## src/rtl/add_share_arb_pkg.sv

```systemverilog
// Shared definitions for the add_share_arb slice: slot FSM encoding, datapath width,
// add/sub op encoding and the registered adder-result record.
package add_share_arb_pkg;

  localparam int W = 64;

  localparam logic [0:0] ST_EMPTY = 1'b0;
  localparam logic [0:0] ST_FULL  = 1'b1;

  localparam logic OP_ADD = 1'b0;
  localparam logic OP_SUB = 1'b1;

  typedef struct packed {
    logic [W-1:0] sum;
    logic         ovf;
    logic         cout;
  } add_res_t;

endpackage

```

## src/rtl/add.sv

```systemverilog
// 64-bit carry-lookahead adder: 4-bit lookahead groups with group generate/propagate chaining.
// Purely combinational; ovf is carry into bit 63 XOR carry out of bit 63.
module add (
  input  logic [63:0] a,
  input  logic [63:0] b,
  input  logic        cin,
  output logic [63:0] sum,
  output logic        cout,
  output logic        ovf
);

  logic [63:0] g;
  logic [63:0] p;
  logic [64:0] c;

  assign g = a & b;
  assign p = a ^ b;

  always_comb begin
    c    = '0;
    c[0] = cin;
    for (int k = 0; k < 16; k++) begin
      c[4*k+1] = g[4*k] | (p[4*k] & c[4*k]);
      c[4*k+2] = g[4*k+1] | (p[4*k+1] & g[4*k]) | (p[4*k+1] & p[4*k] & c[4*k]);
      c[4*k+3] = g[4*k+2] | (p[4*k+2] & g[4*k+1]) | (p[4*k+2] & p[4*k+1] & g[4*k])
               | (p[4*k+2] & p[4*k+1] & p[4*k] & c[4*k]);
      // Group carry-out from group G/P, independent of the in-group ripple terms.
      c[4*k+4] = (g[4*k+3] | (p[4*k+3] & g[4*k+2]) | (p[4*k+3] & p[4*k+2] & g[4*k+1])
               | (p[4*k+3] & p[4*k+2] & p[4*k+1] & g[4*k]))
               | (p[4*k+3] & p[4*k+2] & p[4*k+1] & p[4*k] & c[4*k]);
    end
  end

  assign sum  = p ^ c[63:0];
  assign cout = c[64];
  assign ovf  = c[64] ^ c[63];

endmodule

```

## src/rtl/add_share_arb_rr_pick.sv

```systemverilog
// Combinational round-robin picker: first set request at or after ptr, wrapping.
// Returns one-hot grant, its index and whether anything was picked.
module add_share_arb_rr_pick #(
  parameter int NREQ = 4,
  parameter int IDW  = $clog2(NREQ)
) (
  input  logic [NREQ-1:0] req,
  input  logic [IDW-1:0]  ptr,
  output logic [NREQ-1:0] gnt,
  output logic [IDW-1:0]  idx,
  output logic            any
);

  always_comb begin
    int j;
    gnt = '0;
    idx = '0;
    any = 1'b0;
    j   = 0;
    for (int k = 0; k < NREQ; k++) begin
      j = int'(ptr) + k;
      if (j >= NREQ) j = j - NREQ;
      if (!any && req[j]) begin
        any    = 1'b1;
        gnt[j] = 1'b1;
        idx    = IDW'(j);
      end
    end
  end

endmodule

```

## src/rtl/add_share_arb.sv

```systemverilog
// Round-robin share of one 64-bit adder among NREQ requesters; accept in cycle N -> rsp_valid in N+1.
// One-entry result slot; refilled on the draining cycle, held with req_ready=0 while rsp_ready=0.
// Optional condition-code outputs rsp_zf/rsp_sf under ADD_SHARE_ARB_FLAGS_EN.
module add_share_arb
  import add_share_arb_pkg::*;
#(
  parameter int NREQ = 4,
  parameter int IDW  = $clog2(NREQ)
) (
  input  logic                 clk,
  input  logic                 rst,
  input  logic [NREQ-1:0]      req_valid,
  output logic [NREQ-1:0]      req_ready,
  input  logic [NREQ*W-1:0]    req_a,
  input  logic [NREQ*W-1:0]    req_b,
  input  logic [NREQ-1:0]      req_sub,
  output logic                 rsp_valid,
  input  logic                 rsp_ready,
  output logic [IDW-1:0]       rsp_id,
  output logic [W-1:0]         rsp_sum,
  output logic                 rsp_ovf,
  output logic                 rsp_cout
`ifdef ADD_SHARE_ARB_FLAGS_EN
  ,
  output logic                 rsp_zf,
  output logic                 rsp_sf
`endif
);

  logic [0:0]      state;
  logic [IDW-1:0]  rr_ptr;
  logic            slot_free;
  logic [NREQ-1:0] gnt;
  logic [IDW-1:0]  gidx;
  logic            gany;
  logic [W-1:0]    a_sel;
  logic [W-1:0]    b_sel;
  logic            sub_sel;
  add_res_t        add_res;
  add_res_t        slot_res;
  logic [IDW-1:0]  slot_id;

  assign slot_free = (state == ST_EMPTY) || rsp_ready;

  // No grants while in reset so nothing is handed a ready it cannot complete.
  add_share_arb_rr_pick #(.NREQ(NREQ), .IDW(IDW)) u_pick (
    .req (req_valid & {NREQ{slot_free && !rst}}),
    .ptr (rr_ptr),
    .gnt (gnt),
    .idx (gidx),
    .any (gany)
  );

  assign req_ready = gnt;

  always_comb begin
    a_sel   = '0;
    b_sel   = '0;
    sub_sel = OP_ADD;
    for (int i = 0; i < NREQ; i++) begin
      if (gnt[i]) begin
        a_sel   = req_a[i*W +: W];
        b_sel   = req_b[i*W +: W];
        sub_sel = req_sub[i];
      end
    end
  end

  add u_add (
    .a    (a_sel),
    .b    (b_sel ^ {W{sub_sel}}),
    .cin  (sub_sel == OP_SUB),
    .sum  (add_res.sum),
    .cout (add_res.cout),
    .ovf  (add_res.ovf)
  );

  always_ff @(posedge clk) begin
    if (rst) begin
      state    <= ST_EMPTY;
      rr_ptr   <= '0;
      slot_id  <= '0;
      slot_res <= '0;
    end else if (gany) begin
      state    <= ST_FULL;
      slot_id  <= gidx;
      slot_res <= add_res;
      rr_ptr   <= (gidx == IDW'(NREQ-1)) ? '0 : gidx + 1'b1;
    end else if ((state == ST_FULL) && rsp_ready) begin
      state <= ST_EMPTY;
    end
  end

  assign rsp_valid = (state == ST_FULL);
  assign rsp_id    = slot_id;
  assign rsp_sum   = slot_res.sum;
  assign rsp_ovf   = slot_res.ovf;
  assign rsp_cout  = slot_res.cout;

`ifdef ADD_SHARE_ARB_FLAGS_EN
  logic zf_q;
  logic sf_q;

  always_ff @(posedge clk) begin
    if (rst) begin
      zf_q <= 1'b0;
      sf_q <= 1'b0;
    end else if (gany) begin
      zf_q <= (add_res.sum == '0);
      sf_q <= add_res.sum[W-1];
    end
  end

  assign rsp_zf = zf_q;
  assign rsp_sf = sf_q;
`endif

endmodule

```

## config.mk

```make
export PLATFORM = asap7
export DESIGN_NAME = add_share_arb
export DESIGN_NICKNAME = d
export VERILOG_FILES = /design/src/rtl/add_share_arb_pkg.sv /design/src/rtl/add.sv /design/src/rtl/add_share_arb_rr_pick.sv /design/src/rtl/add_share_arb.sv
export SDC_FILE = /design/constraint.sdc
export NUM_CORES = 1
export LEC_CHECK = 0
export ABC_AREA = 1
export BUFFER_PORTS_ARGS = -buffer_cell BUFx4_ASAP7_75t_R
export CORE_ASPECT_RATIO = 1.5
export CORE_MARGIN = 1
export CORE_UTILIZATION = 52
export CORNER = TC
export DETAILED_ROUTE_END_ITERATION = 7
export GPL_TIMING_DRIVEN = 0
export PLACE_DENSITY = 0.84
export SLEW_MARGIN = 20
export SYNTH_ARGS = -nofsm -noshare
export SYNTH_HDL_FRONTEND = slang
export SYNTH_HIERARCHICAL = 1
export SYNTH_MINIMUM_KEEP_SIZE = 0
export SYNTH_SLANG_ARGS = --single-unit
```

## constraint.sdc

```tcl
# times in ps, capacitances in fF
create_clock -name clk -period 1055 [get_ports clk]
set_clock_uncertainty 15 [all_clocks]
set_input_delay 0 -clock clk [delete_from_list [all_inputs] [get_ports clk]]
set_output_delay 0 -clock clk [all_outputs]
set_load 1 [all_outputs]
```

# ---- Yosys cells after proc, flatten, opt, wreduce, memory -nomap -nowiden
# Cells that the tools add are included.
dict set report totals {
  ff_bits 71
  in_bits 523
}
dict set report classes {
  addsub 8
  order_cmp 12
  eq_ne 1
  mux 51
  n_bitwise 426
  reduce_logical 15
}
# operator n
set op_table {}
lappend op_table {{$mux 64} 8}
lappend op_table {{$and 1x1->1} 256}
lappend op_table {{$xor 64x64->64} 3}
lappend op_table {{$or 1x1->1} 160}
lappend op_table {{$ge 32x1->1 const B} 4}
lappend op_table {{$lt 32x4->1 const B} 4}
lappend op_table {{$mux 32} 4}
lappend op_table {{$ge 32x4->1 const B} 3}
lappend op_table {{$sub 32x4->32 const B} 3}
lappend op_table {{$and 64x64->64} 1}
lappend op_table {{$mux 1} 22}
lappend op_table {{$mux 4} 4}
lappend op_table {{$or 4x4->4} 3}
lappend op_table {{$mux 2} 5}
lappend op_table {{$logic_and 1x1->1} 9}
lappend op_table {{$bmux 1 s2} 4}
lappend op_table {{$demux 1 s2} 4}
lappend op_table {{$add 2x2->3 const B} 2}
lappend op_table {{$and 4x4->4} 1}
lappend op_table {{$logic_not 1->1} 4}
lappend op_table {{$sub 2x3->4 const B} 1}
lappend op_table {{$add 2x1->3 const B} 1}
lappend op_table {{$ge 2x3->1 const B} 1}
lappend op_table {{$add 2x1->2 const B} 1}
lappend op_table {{other kinds (5)} 5}

# ---- Logic depth before layout (Yosys ltp)
# Gate-level depths: netlist of the first run.
dict set report depth {
  depth_word 59
  ltp_mapped 42
  ltp_nobuf 39
}

# ---- By module
# Netlist of the first run, hierarchy kept.
# mod n_inst cells_each area_per_inst_um2
set modules_own_cells {}
lappend modules_own_cells {add_share_arb 1 1251 135.084}
lappend modules_own_cells {add 1 487 48.566}
lappend modules_own_cells {add_share_arb_rr_pick 1 77 8.573}

# ---- Worst setup path after synthesis of the first run
# OpenSTA, ideal clock, no wires.
dict set report synth_path {
  path_type {reg-to-reg}
  startpoint {reg state (netlist: rsp_valid)}
  endpoint {reg slot_res, in the netlist rsp_sum[61]}
  arrival_ps 846.7
  required_time_ps 1022.0
  path_slack_ps 175.3
  path_stages_with_launch 41
  synth_period_minus_slack_ps 879.7
  path_cell_list {DFFHQNx1 > OA211x2 > INVx1 > NAND2x1 > NAND2x1 > NAND2x1 > AOI21x1 > NAND3x1 > NAND3x1 > BUFx6f > INVx2 > NAND2x2 > OAI21x1 > AOI21x1 > BUFx6f > BUFx6f > INVx1 > FAx1 > (+5 left out) > OAI21x1 > AOI21x1 > OAI21x1 > AOI21x1 > OAI21x1 > AOI21x1 > OAI21x1 > AOI21x1 > OAI21x1 > AOI21x1 > OAI21x1 > AOI21x1 > OAI21x1 > NAND2x2 > INVx1 > FAx1 > XOR2x2 > OA21x2}
}
# element line_no
set synth_rtl {}
lappend synth_rtl {{from (decl)} add_share_arb.sv:30} ;# logic [0:0] state;
lappend synth_rtl {{from (signal assigned)} add_share_arb.sv:80} ;# state <= ST_EMPTY;
lappend synth_rtl {{from (signal assigned)} add_share_arb.sv:85} ;# state <= ST_FULL;
lappend synth_rtl {{from (signal assigned)} add_share_arb.sv:90} ;# state <= ST_EMPTY;
lappend synth_rtl {{to (signal assigned)} add_share_arb.sv:87} ;# slot_res <= add_res;
lappend synth_rtl {{to (decl)} add_share_arb.sv:40} ;# add_res_t slot_res;

==> results of run 1 <==
## worst register-to-register path, delay by kind of cell (launching register included)
kind | cells | stage delay (ps)
compound gates | 19 | 430
buf+inv | 6 | 232
simple gates | 7 | 148
xor+xnor | 2 | 75
flops | 1 | 68
fa+ha+maj | 1 | 22
## flip-flops by register name, summed over array words and instances (netlist names)
register   cells
rr_ptr         2
rsp_cout       1
rsp_id         2
rsp_ovf        1
rsp_sum       64
rsp_valid      1
## worst paths after layout
check	from	end	slack (ps)	cells after the start
max	rsp_valid$_SDFFE_PP0P_	rsp_sum[61]$_SDFFE_PP0P_	54	35
min	req_a[205]	rsp_sum[13]$_SDFFE_PP0P_	11	6
max reg2reg	rsp_valid$_SDFFE_PP0P_	rsp_sum[61]$_SDFFE_PP0P_	54	35
min reg2reg	rsp_id[1]$_SDFFE_PP0P_	rsp_id[1]$_SDFFE_PP0P_	58	2
## cells in the final DEF (no fill, tap or decap), drive strengths merged, types with 6 or more instances in the layout
| cell type | Yosys | final |
|---|---|---|
| AND3 | 14 | 14 |
| OA211 | 6 | 6 |
| INV | 311 | 313 |
| FA | 36 | 36 |
| AND2 | 129 | 129 |
| BUF | 118 | 734 |
| AOI21 | 286 | 286 |
| MAJ | 17 | 17 |
| DFFHQN | 71 | 71 |
| XOR2 | 126 | 126 |
| NAND2 | 170 | 170 |
| AOI221 | 8 | 8 |
| OA21 | 212 | 212 |
| NOR2 | 106 | 106 |
| OAI21 | 92 | 92 |
| AO21 | 77 | 77 |
| NAND3 | 19 | 19 |
## synthesized netlist by cell type, drive strengths merged
cell type and instances:
OR2 1, NAND3 19, FA 36, AO21 77, XNOR2 5, OAI21 92
OA211 6, NOR3 3, OR4 1, INV 311, OA21 212, NAND2 170
AND4 1, AOI22 1, OR3 5, MAJ 17, AOI221 8, AND3 14
AOI21 286, XOR2 126, AND2 129, BUF 118, NOR2 106, DFFHQN 71
## area by class of cell
type,instances,share of cell area (%)
clock buffer,14,1.346
inverter,311,5.283
sequential,71,7.897
buffer,118,3.859
multi-input combinational,1315,56.28
tap,172,1.913
clock inverter,2,0.06673
timing repair buffer,602,23.36
## per-layer routing
metal / track usage [%] / share of wire, %
M7: 0 / 0
M6: 0 / 0
M5: 5.648 / 5.9
M4: 8.237 / 14
M3: 36.37 / 50
M2: 31.20 / 30
## cell families (layout without fill, tap and decap cells)
family                   after synthesis  after routing  synth area share (%)
XOR/XNOR                             131            131                 11.35
adder cells (fa/ha/maj)               53             53                 4.983
flip-flops                            71             71                 10.77
AND/OR/NAND/NOR                      449            449                 21.44
AO/OA/AOI/OAI                        682            682                 38.99
buffers and inverters                429           1047                 12.47
## metrics by stage
step | setup WS (ps) | cells | util (%)
2_1_floorplan | 175.3 | 1815 | -
3_3_place_gp | 71.53 | 2582 | 70.94
3_5_place_dp | 63.05 | 2582 | 70.94
4_1_cts | 65.99 | 2605 | 72.10
5_1_grt | 25.71 | 2605 | 72.10
6_report | 53.83 | 2605 | 72.10
==> flow_summary.ini, run 1 <==
[critical_path]
crit_path_top_delay_cell = DFFHQNx1
crit_type = flip-flop to flip-flop
start_kind = flip-flop
critPathBufInv = 6
timing.critical_path.mode_cell = AOI21x1
max_stage_delay_ps = 68
worstPathArrival_ps = 1031
worst-path-max-fanout = 10
end_kind = flip-flop
crit_family = compound AO/OA/AOI/OAI gates
critPathRequiredTime_ps = 1085

[timing]
min_period_over_period_pct = 94.90
finalCriticalPeriod_ps = 1001
finalSetupViolations = 0
report.final.slew_viol_count = 0
rsz0062_at_grt = no
tightestPinTransition_ps = 98.41
tns_ps = 0
fmax_mhz = 998.8
hold_ws_ps = 11.10
timing.slew.headroom_pct = 69.25
hold_viol_final = 0

[synthesis]
ys_top_cells_by_area = AOI21x1 (17%), OA21x2 (11%), DFFHQNx1 (11%)
syn_avg_cell_area_sq_um = 0.1059
synth.ff_latch_count = 71
synth_cell_types = 34
yosysWarnings = 34
netlist.area_leader.share_pct = 17.35
syn-num-nets = 2374
syn_area_sq_um = 192.2
seq_area_frac_synth_pct = 10.77
yosysTopAreaCell = AOI21x1
synth_cells = 1815

[clocking]
cts.sinks = 71
cts_resized = 0
cts_setup_buffers = 0
clk_latency_ps = 56
numCtsBuffers = 9
cts_tree = built
cts_root_buffer = BUFx8
cts_hold_buf = 7
path_clk_slew_ps = 17
htree_levels = 3
cts.path.max_buffers = 2

[run_status]
status = finished, final reports clean

[global_route]
grt_pass1_vias = 17500
overflow = 0
grt_pass1_wl_um = 9456
grt_usage_pct = 16.78
grt_max_degree = 14

[placed_design]
post-dp-hpwl_um = 5624
gp_congestion = 0.6334
dpl_cell_area_sq_um = 258.0
io_buffers = 595

[detailed_routing]
ant_nets = 0
dr.pass1.iters = 4
drt-total-wl_um = 6346
m3WireLength_um = 3172
wl_per_cell_um = 2.436
vias = 17830
drt_iter0_markers = 200
wl_m2_um = 1904
route.m4.wl_um = 893
drc = 0
viasPerCell = 6.846

[floorplanning]
die_w_um = 17.70
core_sq_um = 363.6
num_rows = 86
die_y_um = 25.55
die_area_sq_um = 452.1
initial_core_util_pct = 52.86
ios = 596

[run]
drv_cap = 0

[layout]
multiInputGateArea_sq_um = 147.6
antenna_cells = 0
final_layout_size_suffix_gt1_share_pct = 49.08
register_area_sq_um = 20.70
final_area_sq_um = 262.2
num-fill-cells = 2027
nets = 2987
area_growth_pct = 36.39

[worst_hold_path]
hold_class = primary input to flip-flop
Power of run 1 is left out: the tool's default activity adds up to more than one toggle a clock period on the data nets, which glitch-free logic cannot reach.
==> inputs of run 2 (changes only) <==
CORE_UTILIZATION = 55   (was 52)
PLACE_DENSITY = 0.88   (was 0.84)
clock period = 1237 ps   (was 1055 ps; I/O delays follow)
==> run 2 against run 1 <==
Net effect:
- hold slack worse by 0.59 ps
- sequential share of layout area about the same
- die area down 4.9%
- worst setup slack better by 180 ps
- core utilization up 3.4 points
- clock-buffer cell count down 2
- via count up 1.2%
- wire length up 0.16%
- sequential cell count unchanged
- maximum frequency about the same
- critical path type unchanged
- register-to-register slack better by 180 ps
==> flow_summary.ini, run 2 (synthesis results as in run 1) <==
[run_status]
status = finished, final reports clean

[clocking]
cts_hold_buf = 7
cts_setup_buffers = 0
path_clk_slew_ps = 16
clk_latency_ps = 56
cts_resized = 0
cts_root_buffer = BUFx8
cts.path.max_buffers = 2
cts_tree = built
numCtsBuffers = 9
htree_levels = 3
cts.sinks = 71

[floorplanning]
die_w_um = 17.26
core_sq_um = 345.4
ios = 596
num_rows = 84
die_area_sq_um = 429.8
initial_core_util_pct = 55.66
die_y_um = 24.90

[layout]
largest_reg_flops = 64
final_cells = 2601
final_cell_mix = BUFx4 (595), INVx1 (298), AOI21x1 (286)
area_growth_pct = 35.69
antenna_cells = 0
final_common_cell = BUFx4
final_layout_size_suffix_gt1_share_pct = 49.08
nets = 2987

[critical_path]
worstPathArrival_ps = 1031
r2r_slack_ps = 236
start_kind = flip-flop
end_kind = flip-flop
crit_type = flip-flop to flip-flop
critPathRequiredTime_ps = 1267
max_stage_delay_ps = 68
crit_path_top_delay_cell = DFFHQNx1
worst-path-max-fanout = 10
timing.critical_path.mode_cell = AOI21x1

[timing]
report.final.slew_viol_count = 0
min_period_over_period_pct = 80.92
finalCriticalPeriod_ps = 1001
rsz0062_at_grt = no
fin_ws_ps = 236.1
tightestPinTransition_ps = 98.46
timing.slew.headroom_pct = 69.23
tns_ps = 0
finalSetupViolations = 0
hold_viol_final = 0
fmax_mhz = 999.1

[run]
drv_cap = 0

[placed_design]
post-dp-hpwl_um = 5605
gp_congestion = 0.6390
pre_cts_slack_ps = 239.8
numPlacedInstances = 2578
io_buffers = 595

[detailed_routing]
viasPerCell = 6.938
drc = 0
dr.pass1.iters = 3
wl_per_cell_um = 2.444
drt_iter0_markers = 202
vias = 18050
ant_nets = 0
drt-total-wl_um = 6356

[global_route]
grt_pass1_wl_um = 9490
grt_usage_pct = 17.72
grt_pass1_vias = 17820
grt_max_degree = 13
overflow = 0

[worst_hold_path]
hold_class = primary input to flip-flop
-- run 2: cell types whose count changed in the layout (fill, tap and decap cells not counted) --
cell / previous run / this run
BUFx10: 1 / 3
BUFx24: 4 / 0
INVx3: 3 / 6
INVx5: 1 / 0
-- run 2: layout make-up --
cell class	count	area, sq um
buffer	118	10.12
clock buffer	12	2.187
clock inverter	4	0.2916
fill	1853	84.53
inverter	311	13.85
multi-input combinational	1315	147.6
sequential	71	20.70
tap	168	4.899
timing repair buffer	602	61.24
-- run 2: per-stage QoR --
stage	utilization, %	cell area [sq um]	hold slack, ps
floorplan	-	192.2	-20.29
global placement	74.66	257.8	3.960
detailed placement	74.66	257.8	4.243
CTS	75.52	260.8	5.207
global route	75.52	260.8	8.769
finish	75.52	260.8	10.51
-- run 2: worst max-delay path: cells and delay by family, from the launching register on --
| family | cells | cell delay, ps |
|---|---|---|
| AO/OA/AOI/OAI | 19 | 424 |
| AND/OR/NAND/NOR | 7 | 148 |
| XOR/XNOR | 2 | 73 |
| flip-flops | 1 | 68 |
| buffers and inverters | 6 | 226 |
| adder cells (fa/ha/maj) | 1 | 21 |
-- run 2: final timing paths --
path / cells past startpoint / to / from
hold reg to reg: 2 / rsp_id[1]$_SDFFE_PP0P_ / rsp_id[1]$_SDFFE_PP0P_
setup reg to reg: 35 / rsp_sum[61]$_SDFFE_PP0P_ / rsp_valid$_SDFFE_PP0P_
hold / removal: 6 / rsp_sum[13]$_SDFFE_PP0P_ / req_a[205]
setup / recovery: 35 / rsp_sum[61]$_SDFFE_PP0P_ / rsp_valid$_SDFFE_PP0P_
-- run 2: layer usage --
metal | vias to the layer above | wire, um | global-route usage [%]
M1 | 6851 | - | -
M2 | 9523 | 1822 | 32.48
M3 | 1365 | 3198 | 38.52
M4 | 305 | 913 | 8.218
M5 | 2 | 421 | 6.841
M6 | 0 | 0 | 0
M7 | - | 0 | 0
Power of run 2 is left out for the same reason.
==> inputs of run 3 (changes only) <==
CORE_UTILIZATION = 47   (was 55)
PLACE_DENSITY = 0.81   (was 0.88)
clock period = 840 ps   (was 1237 ps; I/O delays follow)
==> run 3 against run 2 <==
Net effect:
- the flow now finishes with violations (negative setup slack)
- wire length increased by 3.6%
- maximum frequency increased by 11%
- largest cell class unchanged
- register-to-register slack got worse by 300 ps
- critical endpoint unchanged
==> flow_summary.ini, run 3 (synthesis results as in run 1) <==
[run_status]
status = finished, violations left
violations = negative setup slack

[critical_path]
timing.critical_path.mode_cell = AOI21x1
crit_type = flip-flop to flip-flop
end_kind = flip-flop
worstPathArrival_ps = 931
regToRegEndpoint = rsp_sum[61]$_SDFFE_PP0P_
rr_startpoint = rsp_valid$_SDFFE_PP0P_
r2r_cells = 38
crit_path_top_delay_cell = DFFHQNx1
r2r_slack_ps = -60
max_stage_delay_ps = 65
critPathRequiredTime_ps = 871
start_kind = flip-flop
worst-path-max-fanout = 10

[clocking]
htree_levels = 3
numCtsBuffers = 9
clk_latency_ps = 58
cts_tree = built
path_clk_slew_ps = 19
cts_root_buffer = BUFx8
cts.sinks = 71
cts.path.max_buffers = 2

[timing]
timing.slew.headroom_pct = 78.33
tightestPinTransition_ps = 69.34
hold_viol_final = 0
finalCriticalPeriod_ps = 900.0
fin_ws_ps = -60.05
hold_ws_ps = 7.248
report.final.slew_viol_count = 0
min_period_over_period_pct = 107.1
fmax_mhz = 1111
finalSetupViolations = 23
rsz0062_at_grt = yes

[floorplanning]
initial_core_util_pct = 47.50
die_w_um = 18.51
num_rows = 91
die_y_um = 26.77
die_area_sq_um = 495.5
core_sq_um = 404.7
ios = 596

[detailed_routing]
wl_m2_um = 2027
route.m4.wl_um = 941
m3WireLength_um = 3295
drc = 0
vias = 17920
top_layer_used = M6
viasPerCell = 6.725
drt_iter0_markers = 188
ant_nets = 0
dr.pass1.iters = 4
drt-total-wl_um = 6582
wl_per_cell_um = 2.470

[global_route]
grt_usage_pct = 15.77
overflow = 0
grt_pass1_wl_um = 9660
grt_pass1_vias = 17720
grt_max_degree = 14

[layout]
area_growth_pct = 39.92
final_cells = 2665
nets = 3037
final_area_sq_um = 269.0
final_common_cell = BUFx4
final_cell_mix = BUFx4 (595), INVx1 (288), AOI21x1 (286)
num-fill-cells = 2282
antenna_cells = 0
largest_reg_flops = 64
final_layout_size_suffix_gt1_share_pct = 50.70

[worst_hold_path]
holdPathStages = 6
hold_class = primary input to flip-flop
hold_end = rr_ptr[0]$_SDFFE_PP0P_
min_from = rst

[run]
drv_cap = 0

[placed_design]
post-dp-hpwl_um = 5738
io_buffers = 595
numPlacedInstances = 2592
dpl_cell_area_sq_um = 258.6
gp_congestion = 0.5939
-- run 3: changes by cell type in the layout (fill, tap and decap cells not counted), moves of 4 or more --
| cell | delta |
|---|---|
| BUFx12f | +6 |
| BUFx2 | -16 |
| BUFx3 | +43 |
| BUFx4f | +6 |
| BUFx6f | +11 |
| INVx1 | -10 |
| INVx2 | +6 |
| INVx5 | +4 |
-- run 3: critical path, delay by kind of cell (launching register included) --
kind | cells | cell delay (ps)
buffers and inverters | 6 | 131
flip-flops | 1 | 65
AND/OR/NAND/NOR | 9 | 150
XOR/XNOR | 3 | 110
adder cells (fa/ha/maj) | 1 | 18
AO/OA/AOI/OAI | 19 | 381
-- run 3: timing repair --
action	4_1_cts	5_1_grt
hold buffers	7	0
setup buffers	42	11
endpoints found under the hold margin	3	0
pin swaps	42	17
resized for setup	61	5
endpoints found under the setup margin	36	30
cloned	0	0
-- run 3: routing by layer --
metal,vias up,global-route usage [%]
M5,3,4.283
M1,6958,-
M7,-,0
M4,259,7.776
M3,1320,34.16
M2,9382,30.21
M6,0,0
-- run 3: cell type report --
cell class	instances	area [sq um]	area share [%]
Buffer	117	12.01	4.467
Clock buffer	12	2.654	0.9866
Clock inverter	4	0.3499	0.1301
Inverter	311	14.13	5.253
Multi-Input combinational cell	1315	148.0	55.02
Sequential cell	71	20.70	7.698
Tap cell	182	5.307	1.973
Timing Repair Buffer	653	65.81	24.47
-- run 3: per-stage QoR --
step | util, % | setup WS (ps) | TNS (ps)
finish | 66.46 | -60.05 | -818.2
CTS | 66.23 | -47.37 | -601.2
global route | 66.46 | -93.04 | -1628
detailed placement | 63.91 | -147.4 | -3003
global placement | 63.91 | -139.2 | -2679
floorplan | - | -26.72 | -143.8
-- run 3: how the worst max path moves through the flow --
stage                            from  cells past startpoint                        to
3_5_place_dp   rsp_valid$_SDFFE_PP0P_                     35  rsp_sum[61]$_SDFFE_PP0P_
4_1_cts        rsp_valid$_SDFFE_PP0P_                     39  rsp_sum[61]$_SDFFE_PP0P_
2_1_floorplan  rsp_valid$_SDFFE_PP0P_                     39  rsp_sum[61]$_SDFFE_PP0P_
5_1_grt        rsp_valid$_SDFFE_PP0P_                     39  rsp_sum[61]$_SDFFE_PP0P_
3_3_place_gp   rsp_valid$_SDFFE_PP0P_                     35  rsp_sum[61]$_SDFFE_PP0P_
6_report       rsp_valid$_SDFFE_PP0P_                     38  rsp_sum[61]$_SDFFE_PP0P_
Power of run 3 is left out for the same reason.
